<file path="src/rtl/decoder_scan_n_if.sv">
// Bus bundle for decoder_scan_n: control/handshake inputs and registered decode outputs.
// master drives the controls; slave is the decoder itself.
interface decoder_scan_n_if #(
    parameter int SEL_W   = 2,
    parameter int DWELL_W = 8
);
    localparam int OUT_W = 1 << SEL_W;

    logic               enable_i;
    logic               mode_i;
    logic               d_valid_i;
    logic               d_ready_o;
    logic [SEL_W-1:0]   d_in_i;
    logic [DWELL_W-1:0] dwell_i;
    logic [OUT_W-1:0]   y_out_o;
    logic [SEL_W-1:0]   sel_out_o;
    logic               wrap_o;

    modport master (
        output enable_i, mode_i, d_valid_i, d_in_i, dwell_i,
        input  d_ready_o, y_out_o, sel_out_o, wrap_o
    );

    modport slave (
        input  enable_i, mode_i, d_valid_i, d_in_i, dwell_i,
        output d_ready_o, y_out_o, sel_out_o, wrap_o
    );
endinterface

</file>
<file path="src/rtl/decoder_scan_n.sv">
// Registered N-to-2^N one-hot decoder with a handshaked direct mode and a
// walking-one scan mode whose per-position hold time is programmable.
module decoder_scan_n #(
    parameter int SEL_W   = 2,
    parameter int DWELL_W = 8
) (
    input  logic             clk,
    input  logic             rst_n,
    decoder_scan_n_if.slave  bus
);
    localparam int OUT_W = 1 << SEL_W;

    typedef enum logic [1:0] {
        IDLE,
        DIRECT,
        SCAN
    } state_t;

    state_t             state_q, state_d;
    logic [OUT_W-1:0]   y_q, y_d;
    logic [SEL_W-1:0]   sel_q, sel_d;
    logic               wrap_q, wrap_d;
    logic [DWELL_W-1:0] cnt_q, cnt_d;
    logic [SEL_W-1:0]   selInc;

    // In scan mode sel_q doubles as the scan index; its natural wrap is modulo OUT_W.
    assign selInc = sel_q + SEL_W'(1);

    always_comb begin
        state_d = IDLE;
        y_d     = y_q;
        sel_d   = sel_q;
        wrap_d  = 1'b0;
        cnt_d   = cnt_q;
        if (bus.enable_i) begin
            state_d = bus.mode_i ? SCAN : DIRECT;
        end
        case (state_d)
            DIRECT: begin
                cnt_d = '0;
                if (state_q != DIRECT) begin
                    y_d   = '0;
                    sel_d = '0;
                end else if (bus.d_valid_i) begin
                    y_d   = OUT_W'(1) << bus.d_in_i;
                    sel_d = bus.d_in_i;
                end
            end
            SCAN: begin
                if (state_q != SCAN) begin
                    y_d   = OUT_W'(1);
                    sel_d = '0;
                    cnt_d = bus.dwell_i;
                end else if (cnt_q == '0) begin
                    y_d    = OUT_W'(1) << selInc;
                    sel_d  = selInc;
                    cnt_d  = bus.dwell_i;
                    wrap_d = (selInc == '0);
                end else begin
                    cnt_d = cnt_q - DWELL_W'(1);
                end
            end
            default: begin
                y_d   = '0;
                sel_d = '0;
                cnt_d = '0;
            end
        endcase
    end

    always_ff @(posedge clk or negedge rst_n) begin
        if (!rst_n) begin
            state_q <= IDLE;
            y_q     <= '0;
            sel_q   <= '0;
            wrap_q  <= 1'b0;
            cnt_q   <= '0;
        end else begin
            state_q <= state_d;
            y_q     <= y_d;
            sel_q   <= sel_d;
            wrap_q  <= wrap_d;
            cnt_q   <= cnt_d;
        end
    end

    // d_ready comes from the state register alone, so it lags DIRECT entry by a cycle.
    assign bus.d_ready_o = (state_q == DIRECT);
    assign bus.y_out_o   = y_q;
    assign bus.sel_out_o = sel_q;
    assign bus.wrap_o    = wrap_q;
endmodule

</file>
<file path="src/flat_wrapper.sv">
// flat-port wrapper written by rule: the top's interface ports become plain ports
module decoder_scan_n_flat 
#(
    parameter int SEL_W   = 2,
    parameter int DWELL_W = 8
)
  (clk, rst_n, bus_enable_i, bus_mode_i, bus_d_valid_i, bus_d_in_i, bus_dwell_i, bus_d_ready_o, bus_y_out_o, bus_sel_out_o, bus_wrap_o);
  decoder_scan_n_if #(.SEL_W(SEL_W), .DWELL_W(DWELL_W)) bus_i ();
  input  logic clk;
  input  logic rst_n;
  input wire logic [$bits(bus_i.enable_i)-1:0] bus_enable_i;
  input wire logic [$bits(bus_i.mode_i)-1:0] bus_mode_i;
  input wire logic [$bits(bus_i.d_valid_i)-1:0] bus_d_valid_i;
  input wire logic [$bits(bus_i.d_in_i)-1:0] bus_d_in_i;
  input wire logic [$bits(bus_i.dwell_i)-1:0] bus_dwell_i;
  output wire logic [$bits(bus_i.d_ready_o)-1:0] bus_d_ready_o;
  output wire logic [$bits(bus_i.y_out_o)-1:0] bus_y_out_o;
  output wire logic [$bits(bus_i.sel_out_o)-1:0] bus_sel_out_o;
  output wire logic [$bits(bus_i.wrap_o)-1:0] bus_wrap_o;
  assign bus_i.enable_i = bus_enable_i;
  assign bus_i.mode_i = bus_mode_i;
  assign bus_i.d_valid_i = bus_d_valid_i;
  assign bus_i.d_in_i = bus_d_in_i;
  assign bus_i.dwell_i = bus_dwell_i;
  assign bus_d_ready_o = bus_i.d_ready_o;
  assign bus_y_out_o = bus_i.y_out_o;
  assign bus_sel_out_o = bus_i.sel_out_o;
  assign bus_wrap_o = bus_i.wrap_o;
  decoder_scan_n #(.SEL_W(SEL_W), .DWELL_W(DWELL_W)) u_core (.clk(clk), .rst_n(rst_n), .bus(bus_i));
endmodule
</file>
<file path="config.mk">
export PLATFORM = ihp-sg13g2
export DESIGN_NAME = decoder_scan_n_flat
export DESIGN_NICKNAME = d
export VERILOG_FILES = /design/src/rtl/decoder_scan_n_if.sv /design/src/rtl/decoder_scan_n.sv /design/src/flat_wrapper.sv
export SDC_FILE = /design/constraint.sdc
export NUM_CORES = 1
export LEC_CHECK = 0
export BUFFER_PORTS_ARGS = -buffer_cell sg13g2_buf_4
export CAP_MARGIN = 15
export CORE_AREA = 24 24 87 90
export CTS_BUF_LIST = sg13g2_buf_2
export DETAILED_ROUTE_END_ITERATION = 6
export DIE_AREA = 0 0 111 114
export PLACE_DENSITY = 0.71
export SYNTH_ARGS = -nofsm -noshare
export SYNTH_HDL_FRONTEND = slang
export SYNTH_SLANG_ARGS = --single-unit
</file>
<file path="constraint.sdc">
create_clock -name clk -period 0.9 [get_ports clk]
set_input_delay 0.09 -clock clk [delete_from_list [all_inputs] [get_ports clk]]
set_output_delay 0.09 -clock clk [all_outputs]
set_load 0.02 [all_outputs]
</file>
==> flow_results.org, run 1 <==
** CTS
- CTS saw 17 sinks.
- Reg clk slew, reported paths :: 0.06 ns
- TritonCTS built the clock tree.
- The tree is rooted in a buf_2.
- Clk buf depth :: 2
- The H-tree was split into 2 levels.
- Number of buffers created by CTS :: 5
- In this run, post-CTS hold repair placed 0 buffers.
- Clock network latency to the later pin of the worst-skew pair :: 0.18 ns

** Worst setup path
- For the worst setup path, the data required time is 0.96 ns.
- Count of buffering cells on the critical path with inverters included :: 1
- Minimum setup slack among reg-to-reg paths :: -0.10 ns
- FF-to-FF End :: u_core.bus.y_out_o[2]
- Worst path max stage delay :: 0.20 ns
- Slowest-stage cell, CP :: dfrbpq_2
- In this run the critical register-to-register path is launched from u_core.cnt_q[3].
- Worst R2R Path Depth :: 5
- CP top delay family :: simple AND/OR/NAND/NOR gates
- CP Class :: register to register
- Cell breakdown of the critical path :: nor4_2, nand2_1, a22oi_1, buf_2, mux2_1
- Worst EP arrival :: 1.07 ns
- The worst setup path is captured at a register.
- The worst setup path is launched from a register.
- Peak fanout along the critical path :: 4

** Timing
- Slew @ Worst Pin :: 0.2450 ns
- The number of max-fanout violations in the final report came to 0.
- The worst path in the final design needs a cycle of 1.004 ns, including I/O delays and setup.
- Highest achievable clock rate :: 0.9960 GHz
- After layout, the worst setup slack is -0.1040 ns.
- Measured against its own limit, the worst slew margin works out to 0.9023.
- The max-slew violation count is 0.
- Final clock skew :: 0.005316 ns
- Share of the clock period used by the worst path :: 1.116
- Unrepaired setup endpoints after global routing :: yes
- Final setup violating endpoints :: 15
- Final setup TNS :: -1.060 ns
- The number of endpoints with negative hold slack in the final report was 0.

** Finish
- Leaving out fill and tap cells, the most frequent cell in the layout is buf_1.
- Ratio of cells with drive above 1 in the final layout :: 0.4091
- In the layout the commonest cells are buf_1 (24), buf_4 (23), dfrbpq_1 (11), inv_1 (10), o21ai_1 (10).
- Compared with the post-synthesis result, the final layout area differs by 40.69%.
- FILL cells :: 208
- In the final design database the tool counted 168 nets.
- At the end of the flow the core is filled with cells to 0.5988.
- The count of cells in the finished layout, fillers not included, comes to 154.
- Antenna cell count :: 0

** Synthesis
- Post-synth top area share :: 0.5146
- Cell accounting for the most synthesized area :: dfrbpq_1
- Synthesized flop and latch total :: 17
- Cell count after synthesis :: 98
- The number of nets handed over by synthesis was 113.
- Mean post-synth cell area :: 16.51 µm²
- Yosys synthesis warning count :: 1
- The share of the Yosys chip area taken by registers is 0.5146.
- The synthesized netlist contains 26 unique library cells.
- Post-synthesis instance area :: 1618 µm²
- Sorting the synthesized cells by area gives the leading types as dfrbpq_1 (51%), o21ai_1 (5.6%), nor2_1 (5.4%), a21oi_1 (5.0%), nand2_1 (3.6%).

** Global route
- In the global route stage, Metal3 resource usage came out at 0.06081.
- Across every metal layer, demand over resource in global routing totals 0.04108.
- Entering global routing, the biggest net connects 9 pins.
- After global routing, the most crowded layer is Metal2.
- Vias in the first global route :: 951
- The initial antenna violation count came to 0.
- Fraction of Metal2 tracks used by global routing :: 0.1088
- For this run, global-route usage on Metal4 was measured as 0.001543.
- After global routing the overflow that remains totals 0.
- The first global-routing pass estimated 5673 µm of wire.

** Placement
- Count of port buffers added during placement :: 22
- The wire-length estimate of the detail-placed layout is 2736 µm.
- Placed cell count :: 140
- Routability Congestion :: 0.4866
- Prior to clock tree synthesis, the placed netlist has a worst setup slack of -0.1264 ns.

** Floorplanning
- Die span in y :: 114 µm
- The floorplan step defined a die boundary enclosing 12650 µm².
- 23 I/O pins were placed.
- Number of cell rows :: 16
- The die is 111 µm wide.
- The total area inside the core boundary comes to 3803 µm².
- Inserted tap cell count :: 0
- Initial standard-cell utilization of the core :: 0.4256

** Min path
- Hold depth :: 2
- The startpoint identified for the worst hold timing path is bus_mode_i.
- The worst hold path belongs to the class input pin to register.
- The worst hold path terminates at u_core.state_q[0].

** Route
- The count of nets left with antenna violations once routing finished came out at 0.
- Number of vias per cell after detailed routing :: 5.597
- The final route contains 862 vias.
- DRT Pass-1 Iters :: 4
- Starting DRC count in detailed routing :: 36
- In the routed design, unresolved DRC markers number 0.
- Summed over all layers, the routed wires come to 3422 µm.
- Detail-routed net length per standard cell :: 22.22 µm

** Run
- The tool flagged a number of max-cap violations equal to 0.

** Power
- Peak supply drop :: 8828 µV
- In this run the static leakage power is 109.7 nW.
- Power spread over the standard cell area amounts to 705.3 nW/µm².

** Outcome
- Violated checks :: setup timing
- Run status :: finished, violations left
cell families (layout without fill, tap and decap cells):
logic type      after synthesis  count (layout)  synth area share
buf+inv                       9              65           0.04373
compound gates               27              27            0.1670
xor+xnor                      2               2           0.01794
mux                           1               1           0.01121
simple gates                 42              42            0.2455
flops                        17              17            0.5146
metrics by stage:
step | total power, W | hold WS (ns) | area, µm²
5_1_grt | 0.001675 | 0.03081 | 2277
2_1_floorplan | 0.001191 | 0.1503 | 1628
6_report | 0.001606 | 0.04578 | 2277
3_5_place_dp | 0.001299 | 0.2366 | 2076
3_3_place_gp | 0.001292 | 0.2312 | 2076
4_1_cts | 0.001601 | 0.04090 | 2234
synthesized netlist by cell type:
cell type,count
dfrbpq_1,17
nor2_1,12
o21ai_1,10
a21oi_1,9
nand2_1,8
inv_1,7
a22oi_1,4
and2_1,4
nor2b_1,4
a21o_1,2
a221oi_1,2
nand3_1,2
nor3_1,2
nor4_2,2
xnor2_1,2
and4_1,1
buf_2,1
buf_8,1
mux2_1,1
nand2_2,1
nand2b_1,1
nand3b_1,1
nor2_2,1
nor3_2,1
or2_1,1
or4_2,1
repair_timing:
item,CTS,global route
setup buffers,5,2
endpoints found under the setup margin,15,15
endpoints found under the hold margin,0,0
gates resized for setup,17,9
gates cloned,0,0
pin swaps,9,10
state kept, by name (all words and copies together), names as in the netlist:
register              count
u_core.bus.sel_out_o      2
u_core.bus.y_out_o        4
u_core.bus.wrap_o         1
u_core.state_q            2
u_core.cnt_q              8
per-layer routing:
metal | up-vias | wire [µm]
Metal1 | 464 | -
Metal2 | 376 | 1938
Metal3 | 22 | 1381
Metal4 | 0 | 103
Metal5 | - | 0
where the power goes:
part	switching, W	internal [W]
sequential	0.0000157	0.00106
clock	0.000165	0.000120
combinational	0.000119	0.000127
total	0.000299	0.00131
area by class of cell:
type                    instances  area (µm²)  area share
flip-flops and latches         17       843.7      0.3705
multi-input cells              72       798.3      0.3506
repair buffers                 50       535.2      0.2351
clock buffers                   5       45.36     0.01992
inverters                       7       38.10     0.01673
clock inverters                 3       16.33    0.007171
how the worst max path moves through the flow:
stage / depth (start not counted) / start / endpoint / slack (ns)
after global routing: 5 / u_core.cnt_q[3] / u_core.cnt_q[6] / -0.19
after CTS: 6 / u_core.cnt_q[3] / u_core.bus.sel_out_o[1] / -0.09
after detailed placement: 5 / u_core.cnt_q[3] / u_core.cnt_q[6] / -0.13
after floorplan: 5 / u_core.cnt_q[1] / u_core.bus.y_out_o[2] / -0.07
after global placement: 5 / u_core.cnt_q[3] / u_core.cnt_q[6] / -0.06
final: 5 / u_core.cnt_q[3] / u_core.bus.y_out_o[2] / -0.10
Power figures use the tool's default switching activity.
==> run 2, diff against run 1 <==
--- a/config.mk
+++ b/config.mk
@@ -12,6 +12,7 @@
 export DETAILED_ROUTE_END_ITERATION = 6
 export DIE_AREA = 0 0 111 114
 export PLACE_DENSITY = 0.71
+export RECOVER_POWER = 25
 export SYNTH_ARGS = -nofsm -noshare
 export SYNTH_HDL_FRONTEND = slang
 export SYNTH_SLANG_ARGS = --single-unit
==> run 2 against run 1 <==
Effect of this change:
- the flow still finishes with violations (setup timing)
- via count shrank 0.58%
- clock power barely moved
- register-to-register slack barely moved
- sequential cell count did not move
- first-iteration DRC count is 28% higher
- core utilization decreased by 0.29 points
- worst setup slack worse by 0.0045 ns
- largest cell class unchanged
==> flow_results.org, run 2 (synthesized netlist as in run 1, its figures left out) <==
** Global route
- Global Route Usage Sum :: 0.04108 (unchanged)
- The Metal2 global-route usage came to 0.1088 (unchanged).
- Global routing Metal4 resource utilization :: 0.001543 (unchanged)
- Initial antenna violation count :: 0 (unchanged)
- The largest net degree at the start of global routing is 9 (unchanged).
- Fraction of Metal3 tracks used by global routing :: 0.06081 (unchanged)
- Vias in the first global route :: 951 (unchanged)
- Total grt overflow :: 0 (unchanged)
- In this run the most used layer during global routing was Metal2.
- First-pass GRT wire length :: 5673 µm (unchanged)

** Power
- Part of the power in registers :: 0.669 (about the same)
- The internal portion of total power is 0.001304 W (-0.17%).
- The net load switching power was 0.0003016 W (+0.77%).
- Share of total power consumed by net switching :: 0.1878 (+0.001431)
- The static leakage came to 110.1 nW (+0.31%).
- Clock network fraction of design power :: 0.179 (+0.002)
- Total power :: 0.001606 W (about the same)
- Power density relative to cell area :: 708.7 nW/µm² (+0.49%)
- The combinational share of power came to 0.152 (about the same).
- Peak supply drop :: 8822 µV (about the same)

** Placement
- The cell total after placement is 140 (unchanged).
- Placement-stage cell area :: 2076 µm² (unchanged)
- Count of port buffers added during placement :: 22 (unchanged)
- The HPWL after detailed placement came to 2736 µm (unchanged).
- The final RePlAce weighted congestion came to 0.4866 (unchanged).

** Finish
- FILL cells :: 208 (unchanged)
- Final non-filler cell area :: 2266 µm² (-0.48%)
- Area delta synth->final :: 40.02%
- The proportion of layout cells with a drive suffix above 1 was 0.3896 (-0.01948).
- Most frequent standard cell in the layout excluding fill and tap cells :: buf_1
- Leaving out fill and tap cells, the most frequent cells in the layout are buf_1 (25), buf_4 (21), dfrbpq_1 (11), inv_1 (10), o21ai_1 (10).
- Register name with the most flops :: u_core.cnt_q
- The number of nets in the finished design was 168 (unchanged).
- The number of antenna cells inserted is 0 (unchanged).
- The final standard cell count with taps included and fillers excluded was 154 (unchanged).
- The number of flip-flops in the largest register is 8 (unchanged).

** Floorplanning
- The effective utilization at floorplan was 0.4256 (unchanged).
- Area enclosed by the die boundary :: 12650 µm² (unchanged)
- The well-tap cell count came to 0 (unchanged).
- Die span in y :: 114 µm (unchanged)
- The placement row count was 16 (unchanged).
- The area inside the core boundary is 3803 µm² (unchanged).
- Number of primary I/O pins :: 23 (unchanged)
- Die width :: 111 µm (unchanged)

** Run
- The max capacitance violation total was 0 (unchanged).

** Route
- The iteration-0 DRC count of the detailed router was 46 (+28%).
- The mean routed wirelength per cell came to 22.22 µm (unchanged).
- The number of vias in the routed layout was 857 (-0.58%).
- The post-detailed-route DRC marker count was 0 (unchanged).
- Number of vias per cell after detailed routing :: 5.565 (-0.58%)
- The post-detailed-route count of antenna-violating nets came to 0 (unchanged).
- The final wirelength is 3422 µm (unchanged).
- The number of search-and-repair iterations in the first detailed-routing pass is 4 (unchanged).

** Timing
- Final hold violation count :: 0 (unchanged)
- The number of max-fanout violations in the final report came to 0 (unchanged).
- Final setup margin :: -0.1085 ns (-0.004495 ns)
- Final clock skew :: 0.007586 ns (+0.002270 ns)
- The final critical path time including I/O delays and setup was 1.009 ns (+0.004495 ns).
- The pin slew with the least headroom to its limit was 0.2493 ns (+0.004207 ns).
- Worst hold slack after final layout :: 0.04234 ns (-0.003446 ns)
- The peak clock frequency supported by timing is 0.9915 GHz (-0.45%).
- Final-report max-slew violation count :: 0 (unchanged)
- Share of the clock period used by the worst path :: 1.121 (+0.004994)
- Setup repair after global routing could not meet its margin everywhere.
- The worst relative slew slack is 0.9006 (-0.001678).
- The accumulated negative setup slack is -1.075 ns (-0.01534 ns).
- Final setup violating endpoints :: 15 (unchanged)

** Worst setup path
- The worst setup path is of the register to register kind.
- The worst setup path is launched from a register.
- Worst Setup End Kind :: register
- Minimum setup slack among reg-to-reg paths :: -0.11 ns (about the same)
- The startpoint identified for the worst register-to-register timing path is u_core.cnt_q[3].
- The path depth of the worst reg2reg path came to 5 (unchanged).
- Required time reported for the critical path endpoint :: 0.94 ns (-0.02 ns)
- Peak fanout along the critical path :: 4 (unchanged)
- Worst EP arrival :: 1.05 ns (-0.02 ns)
- FF-to-FF End :: u_core.cnt_q[6]

** Min path
- Startpoint of the lowest-slack hold path :: bus_mode_i
- For hold timing, the worst endpoint is u_core.state_q[0].
- Class of the tightest hold or removal check :: input pin to register
- Hold depth :: 2 (unchanged)

** CTS
- Maximum level of the CTS H-tree :: 2 (unchanged)
- Buffer cell driving the clock tree root :: buf_2
- The TritonCTS sink count was 17 (unchanged).
- The quantity of hold-fixing buffers added after cts came to 0 (unchanged).
- Number of buffers created by CTS :: 5 (unchanged)
- The clock latency on the worst-skew pair was 0.18 ns (about the same).
- Reg clk slew, reported paths :: 0.06 ns (about the same)
- Clk buf depth :: 2 (unchanged)
- TritonCTS built the clock tree.

** Outcome
- The flow ran to the end, but the final reports show violations.
- The checks that failed: setup timing.
-- run 2: changes by cell type in the layout (fill, tap and decap cells not counted), sizes merged --
cell / previous run / this run
buf: 55 / 54
dlygate4sd2: 0 / 1
-- run 2: repair_timing --
action / in CTS / in global routing
setup endpoints to repair: 15 / 15
gates resized for setup: 17 / 9
cloned: 0 / 0
setup buffers: 5 / 2
pin swaps: 9 / 10
-- run 2: worst max-delay path by stage --
stage | end | cells past startpoint | slack, ns | from
3_3_place_gp | u_core.cnt_q[6] | 5 | -0.06 | u_core.cnt_q[3]
5_1_grt | u_core.cnt_q[6] | 5 | -0.19 | u_core.cnt_q[3]
4_1_cts | u_core.bus.sel_out_o[1] | 6 | -0.09 | u_core.cnt_q[3]
2_1_floorplan | u_core.bus.y_out_o[2] | 5 | -0.07 | u_core.cnt_q[1]
6_report | u_core.cnt_q[6] | 5 | -0.11 | u_core.cnt_q[3]
3_5_place_dp | u_core.cnt_q[6] | 5 | -0.13 | u_core.cnt_q[3]
-- run 2: metrics by stage --
step	setup WS, ns	utilization
2_1_floorplan	-0.06537	-
3_3_place_gp	-0.06016	0.5458
3_5_place_dp	-0.1264	0.5458
4_1_cts	-0.09240	0.5873
5_1_grt	-0.1856	0.5959
6_report	-0.1085	0.5959
-- run 2: cell type report --
| class | instances | area [µm²] | area share |
|---|---|---|---|
| Sequential cell | 17 | 843.7 | 0.3723 |
| Multi-Input combinational cell | 72 | 794.7 | 0.3507 |
| Timing Repair Buffer | 50 | 528.0 | 0.2330 |
| Clock buffer | 5 | 45.36 | 0.02002 |
| Inverter | 7 | 38.10 | 0.01681 |
| Clock inverter | 3 | 16.33 | 0.007206 |
-- run 2: metal layers --
layer,share of wire,wire (µm),vias to the layer above
Metal1,-,-,464
Metal2,0.57,1940,371
Metal3,0.40,1376,22
Metal4,0.031,105,0
Metal5,0,0,-
-- run 2: power groups by stage --
stage / combinational (W) / sequential, W / clock [W]
finish: 0.000244 / 0.00107 / 0.000287
global route: 0.000268 / 0.00107 / 0.000329
CTS: 0.000233 / 0.00107 / 0.000295
detailed placement: 0.000210 / 0.00109 / 0
global placement: 0.000205 / 0.00109 / 0
floorplan: 0.0000962 / 0.00109 / 0
-- run 2: critical path: stages (launching register included) --
cell and delay, ns:
dfrbpq_2 0.20, buf_2 0.07, or4_2 0.21, nor3_2 0.14, o21ai_1 0.09, a221oi_1 0.15
==> run 3, diff against run 2 <==
--- a/config.mk
+++ b/config.mk
@@ -11,7 +11,7 @@
 export CTS_BUF_LIST = sg13g2_buf_2
 export DETAILED_ROUTE_END_ITERATION = 6
 export DIE_AREA = 0 0 111 114
-export PLACE_DENSITY = 0.71
+export PLACE_DENSITY = 0.69
 export RECOVER_POWER = 25
 export SYNTH_ARGS = -nofsm -noshare
 export SYNTH_HDL_FRONTEND = slang
==> constraint.sdc (replaced) <==
create_clock -name clk -period 1.3 [get_ports clk]
set_input_delay 0.13 -clock clk [delete_from_list [all_inputs] [get_ports clk]]
set_output_delay 0.13 -clock clk [all_outputs]
set_load 0.02 [all_outputs]
==> run 3 against run 2 <==
Effect of this change:
- die area did not move
- critical endpoint is now u_core.bus.sel_out_o[1]
- sequential power fell by 31%
- the run now ends clean
- sequential cell count did not move
==> flow_results.org, run 3 (synthesized netlist as in run 1, its figures left out) <==
** Timing
- Worst slew margin relative to its limit :: 0.9009 (about the same)
- Setup repair after global routing left no endpoint under its margin.
- Highest achievable clock rate :: 0.8902 GHz (-10%)
- The post-route fraction of the period consumed by the critical path is 0.8641 (-0.2565).
- The accumulated negative setup slack was 0 ns (+1.075 ns).
- The worst setup slack after layout came to 0.1767 ns (+0.2852 ns).
- The number of max-fanout violations in the final report was 0 (unchanged).
- The final critical path time including I/O delays and setup was 1.123 ns (+0.1148 ns).
- The number of endpoints with negative hold slack in the final report came to 0 (unchanged).
- Final clock skew :: 0.01027 ns (+0.002688 ns)
- The number of endpoints failing setup at the final stage was 0 (-15).
- Slew @ Worst Pin :: 0.2485 ns (-0.0007865 ns)
- Final-report max-slew violation count :: 0 (unchanged)

** Placement
- Placement-stage cell area :: 1934 µm² (-6.8%)
- The pre-CTS worst setup slack came to 0.1342 ns (+0.2606 ns).
- Count of port buffers added during placement :: 22 (unchanged)
- Half-perimeter wire length after placement :: 2475 µm (-9.5%)
- Routability Congestion :: 0.4851 (-0.31%)

** CTS
- The clock latency on the worst-skew pair is 0.19 ns (about the same).
- The number of buffers added by the clock tree synthesis step came to 5 (unchanged).
- Number of setup buffers added after CTS :: 0 (-5)
- The CTS clock-pin slew for the worst setup and hold paths was 0.06 ns (about the same).
- Maximum level of the CTS H-tree :: 2 (unchanged)
- The buffer levels on the longest clock path was 2 (unchanged).
- Clock tree synthesis selected as its root buffer the cell buf_2.
- The quantity of hold-fixing buffers added after cts was 0 (unchanged).
- The TritonCTS sink count was 17 (unchanged).
- Post-cts gate resize count :: 0 (-17)
- TritonCTS built the clock tree.

** Run
- The max capacitance violation total is 0 (unchanged).

** Finish
- The number of nets in the finished design is 146 (-13%).
- The number of flip-flops in the largest register is 8 (unchanged).
- Final non-filler cell area :: 1999 µm² (-12%)
- In the layout the commonest cells are buf_4 (20), dfrbpq_1 (17), nor2_1 (12), inv_1 (10), o21ai_1 (10).
- The area growth from synthesis to layout is 23.54%.
- The number of antenna cells inserted was 0 (unchanged).
- More flip-flops sit in one register than any other, and that register is u_core.cnt_q.
- Ratio of cells with drive above 1 in the final layout :: 0.2273 (-0.1623)
- Most frequent standard cell in the layout excluding fill and tap cells :: buf_4

** Power
- The switching part of the total power is 0.1829 (-0.004959).
- P_int :: 0.0008750 W (-33%)
- Switching power summed over all nets :: 0.0001958 W (-35%)
- The power share of the sequential group is 0.694 (+0.025).
- Peak supply drop :: 2045 µV (-77%)
- Total power :: 0.001071 W (-33%)
- The static leakage was 122.5 nW (+11%).
- Relative contribution of combinational cells to total power :: 0.115 (-0.037)
- The power density relative to cell area came to 535.6 nW/µm² (-24%).
- The share of power burned in the clock network is 0.191 (+0.012).

** Floorplanning
- Area enclosed by the die boundary :: 12650 µm² (unchanged)
- The number of primary I/O pins was 23 (unchanged).
- The area inside the core boundary came to 3803 µm² (unchanged).
- Die width :: 111 µm (unchanged)
- Inserted tap cell count :: 0 (unchanged)
- Number of cell rows :: 16 (unchanged)
- The die span in y was 114 µm (unchanged).
- The effective utilization at floorplan was 0.4256 (unchanged).

** Route
- The via-per-instance ratio is 5.985 (+7.5%).
- Number of nets with antenna violations after routing :: 0 (unchanged)
- Detail-routed net length per standard cell :: 23.31 µm (+4.9%)
- DRT Pass-1 Iters :: 4 (unchanged)
- The post-detailed-route DRC marker count came to 0 (unchanged).
- Post-detailed-routing wire length :: 3077 µm (-10%)
- Overall via count from detail_route :: 790 (-7.8%)
- Starting DRC count in detailed routing :: 76 (+65%)

** Outcome
- Run status :: finished clean

** Worst setup path
- Peak fanout along the critical path :: 6 (+2)
- Worst Setup End Kind :: register
- The critical path arrival was 1.21 ns (+0.16 ns).
- In this run the worst setup path begins at u_core.cnt_q[0].
- R2r startpoint :: u_core.cnt_q[0]
- The critical path is of the register to register type.
- The worst endpoint required time is 1.38 ns (+0.44 ns).
- The internal reg-to-reg setup slack was 0.18 ns (+0.29 ns).
- The most critical setup path has its endpoint at u_core.bus.sel_out_o[1].
- Nature of the critical path startpoint :: register
- FF-to-FF End :: u_core.bus.sel_out_o[1]
- Worst R2R Path Depth :: 6 (+1)

** Global route
- Largest net degree at the start of global routing :: 9 (unchanged)
- Vias in the first global route :: 766 (-19%)
- The global-route usage over all layers is 0.03698 (-0.004108).
- The first-pass GRT wire length came to 4896 µm (-14%).
- Total grt overflow :: 0 (unchanged)
- The initial antenna violation count was 0 (unchanged).

** Min path
- Class of the tightest hold or removal check :: input pin to register
## run 3: metal layers
layer | wire [µm] | GRT usage | vias to the layer above | part of all wire
Metal1 | - | - | 419 | -
Metal2 | 1799 | 0.1026 | 343 | 0.58
Metal3 | 1170 | 0.05229 | 28 | 0.38
Metal4 | 107 | 0 | 0 | 0.035
Metal5 | 0 | 0 | - | 0
## run 3: critical path: stages, from the launching register on
cell      delay [ns]
dfrbpq_1        0.23
nor4_2          0.22
nand2_1         0.09
a22oi_1         0.15
buf_1           0.14
a21oi_1         0.07
a21o_1          0.11
## run 3: power by group through the flow
stage,Clock [W],Combinational [W],Sequential (W)
finish,0.000205,0.000123,0.000743
global route,0.000241,0.000137,0.000744
CTS,0.000212,0.000125,0.000742
detailed placement,0,0.000124,0.000754
global placement,0,0.000122,0.000754
floorplan,0,0.0000657,0.000756
## run 3: area by class of cell
cell class              count  area, µm²
repair buffers             28      355.6
clock inverters             3      16.33
multi-input cells          72      711.2
inverters                   7      38.10
fillers                   224       1804
clock buffers               5      45.36
flip-flops and latches     17      832.8
## run 3: worst min path at each step
stage	endpoint	depth (start not counted)	from	slack [ns]
final	u_core.state_q[0]	2	bus_mode_i	0.08
after global routing	u_core.state_q[0]	2	bus_mode_i	0.05
after CTS	u_core.state_q[0]	2	bus_mode_i	0.08
after detailed placement	u_core.state_q[0]	2	bus_mode_i	0.28
after global placement	u_core.state_q[0]	2	bus_mode_i	0.27
after floorplan	u_core.state_q[0]	1	bus_mode_i	0.19
## run 3: per-stage QoR
| step | instances | utilization | hold slack, ns |
|---|---|---|---|
| 2_1_floorplan | 98 | - | 0.1903 |
| 3_3_place_gp | 122 | 0.5086 | 0.2713 |
| 3_5_place_dp | 122 | 0.5086 | 0.2790 |
| 4_1_cts | 130 | 0.5248 | 0.07511 |
| 5_1_grt | 132 | 0.5258 | 0.05497 |
| 6_report | 132 | 0.5258 | 0.07687 |
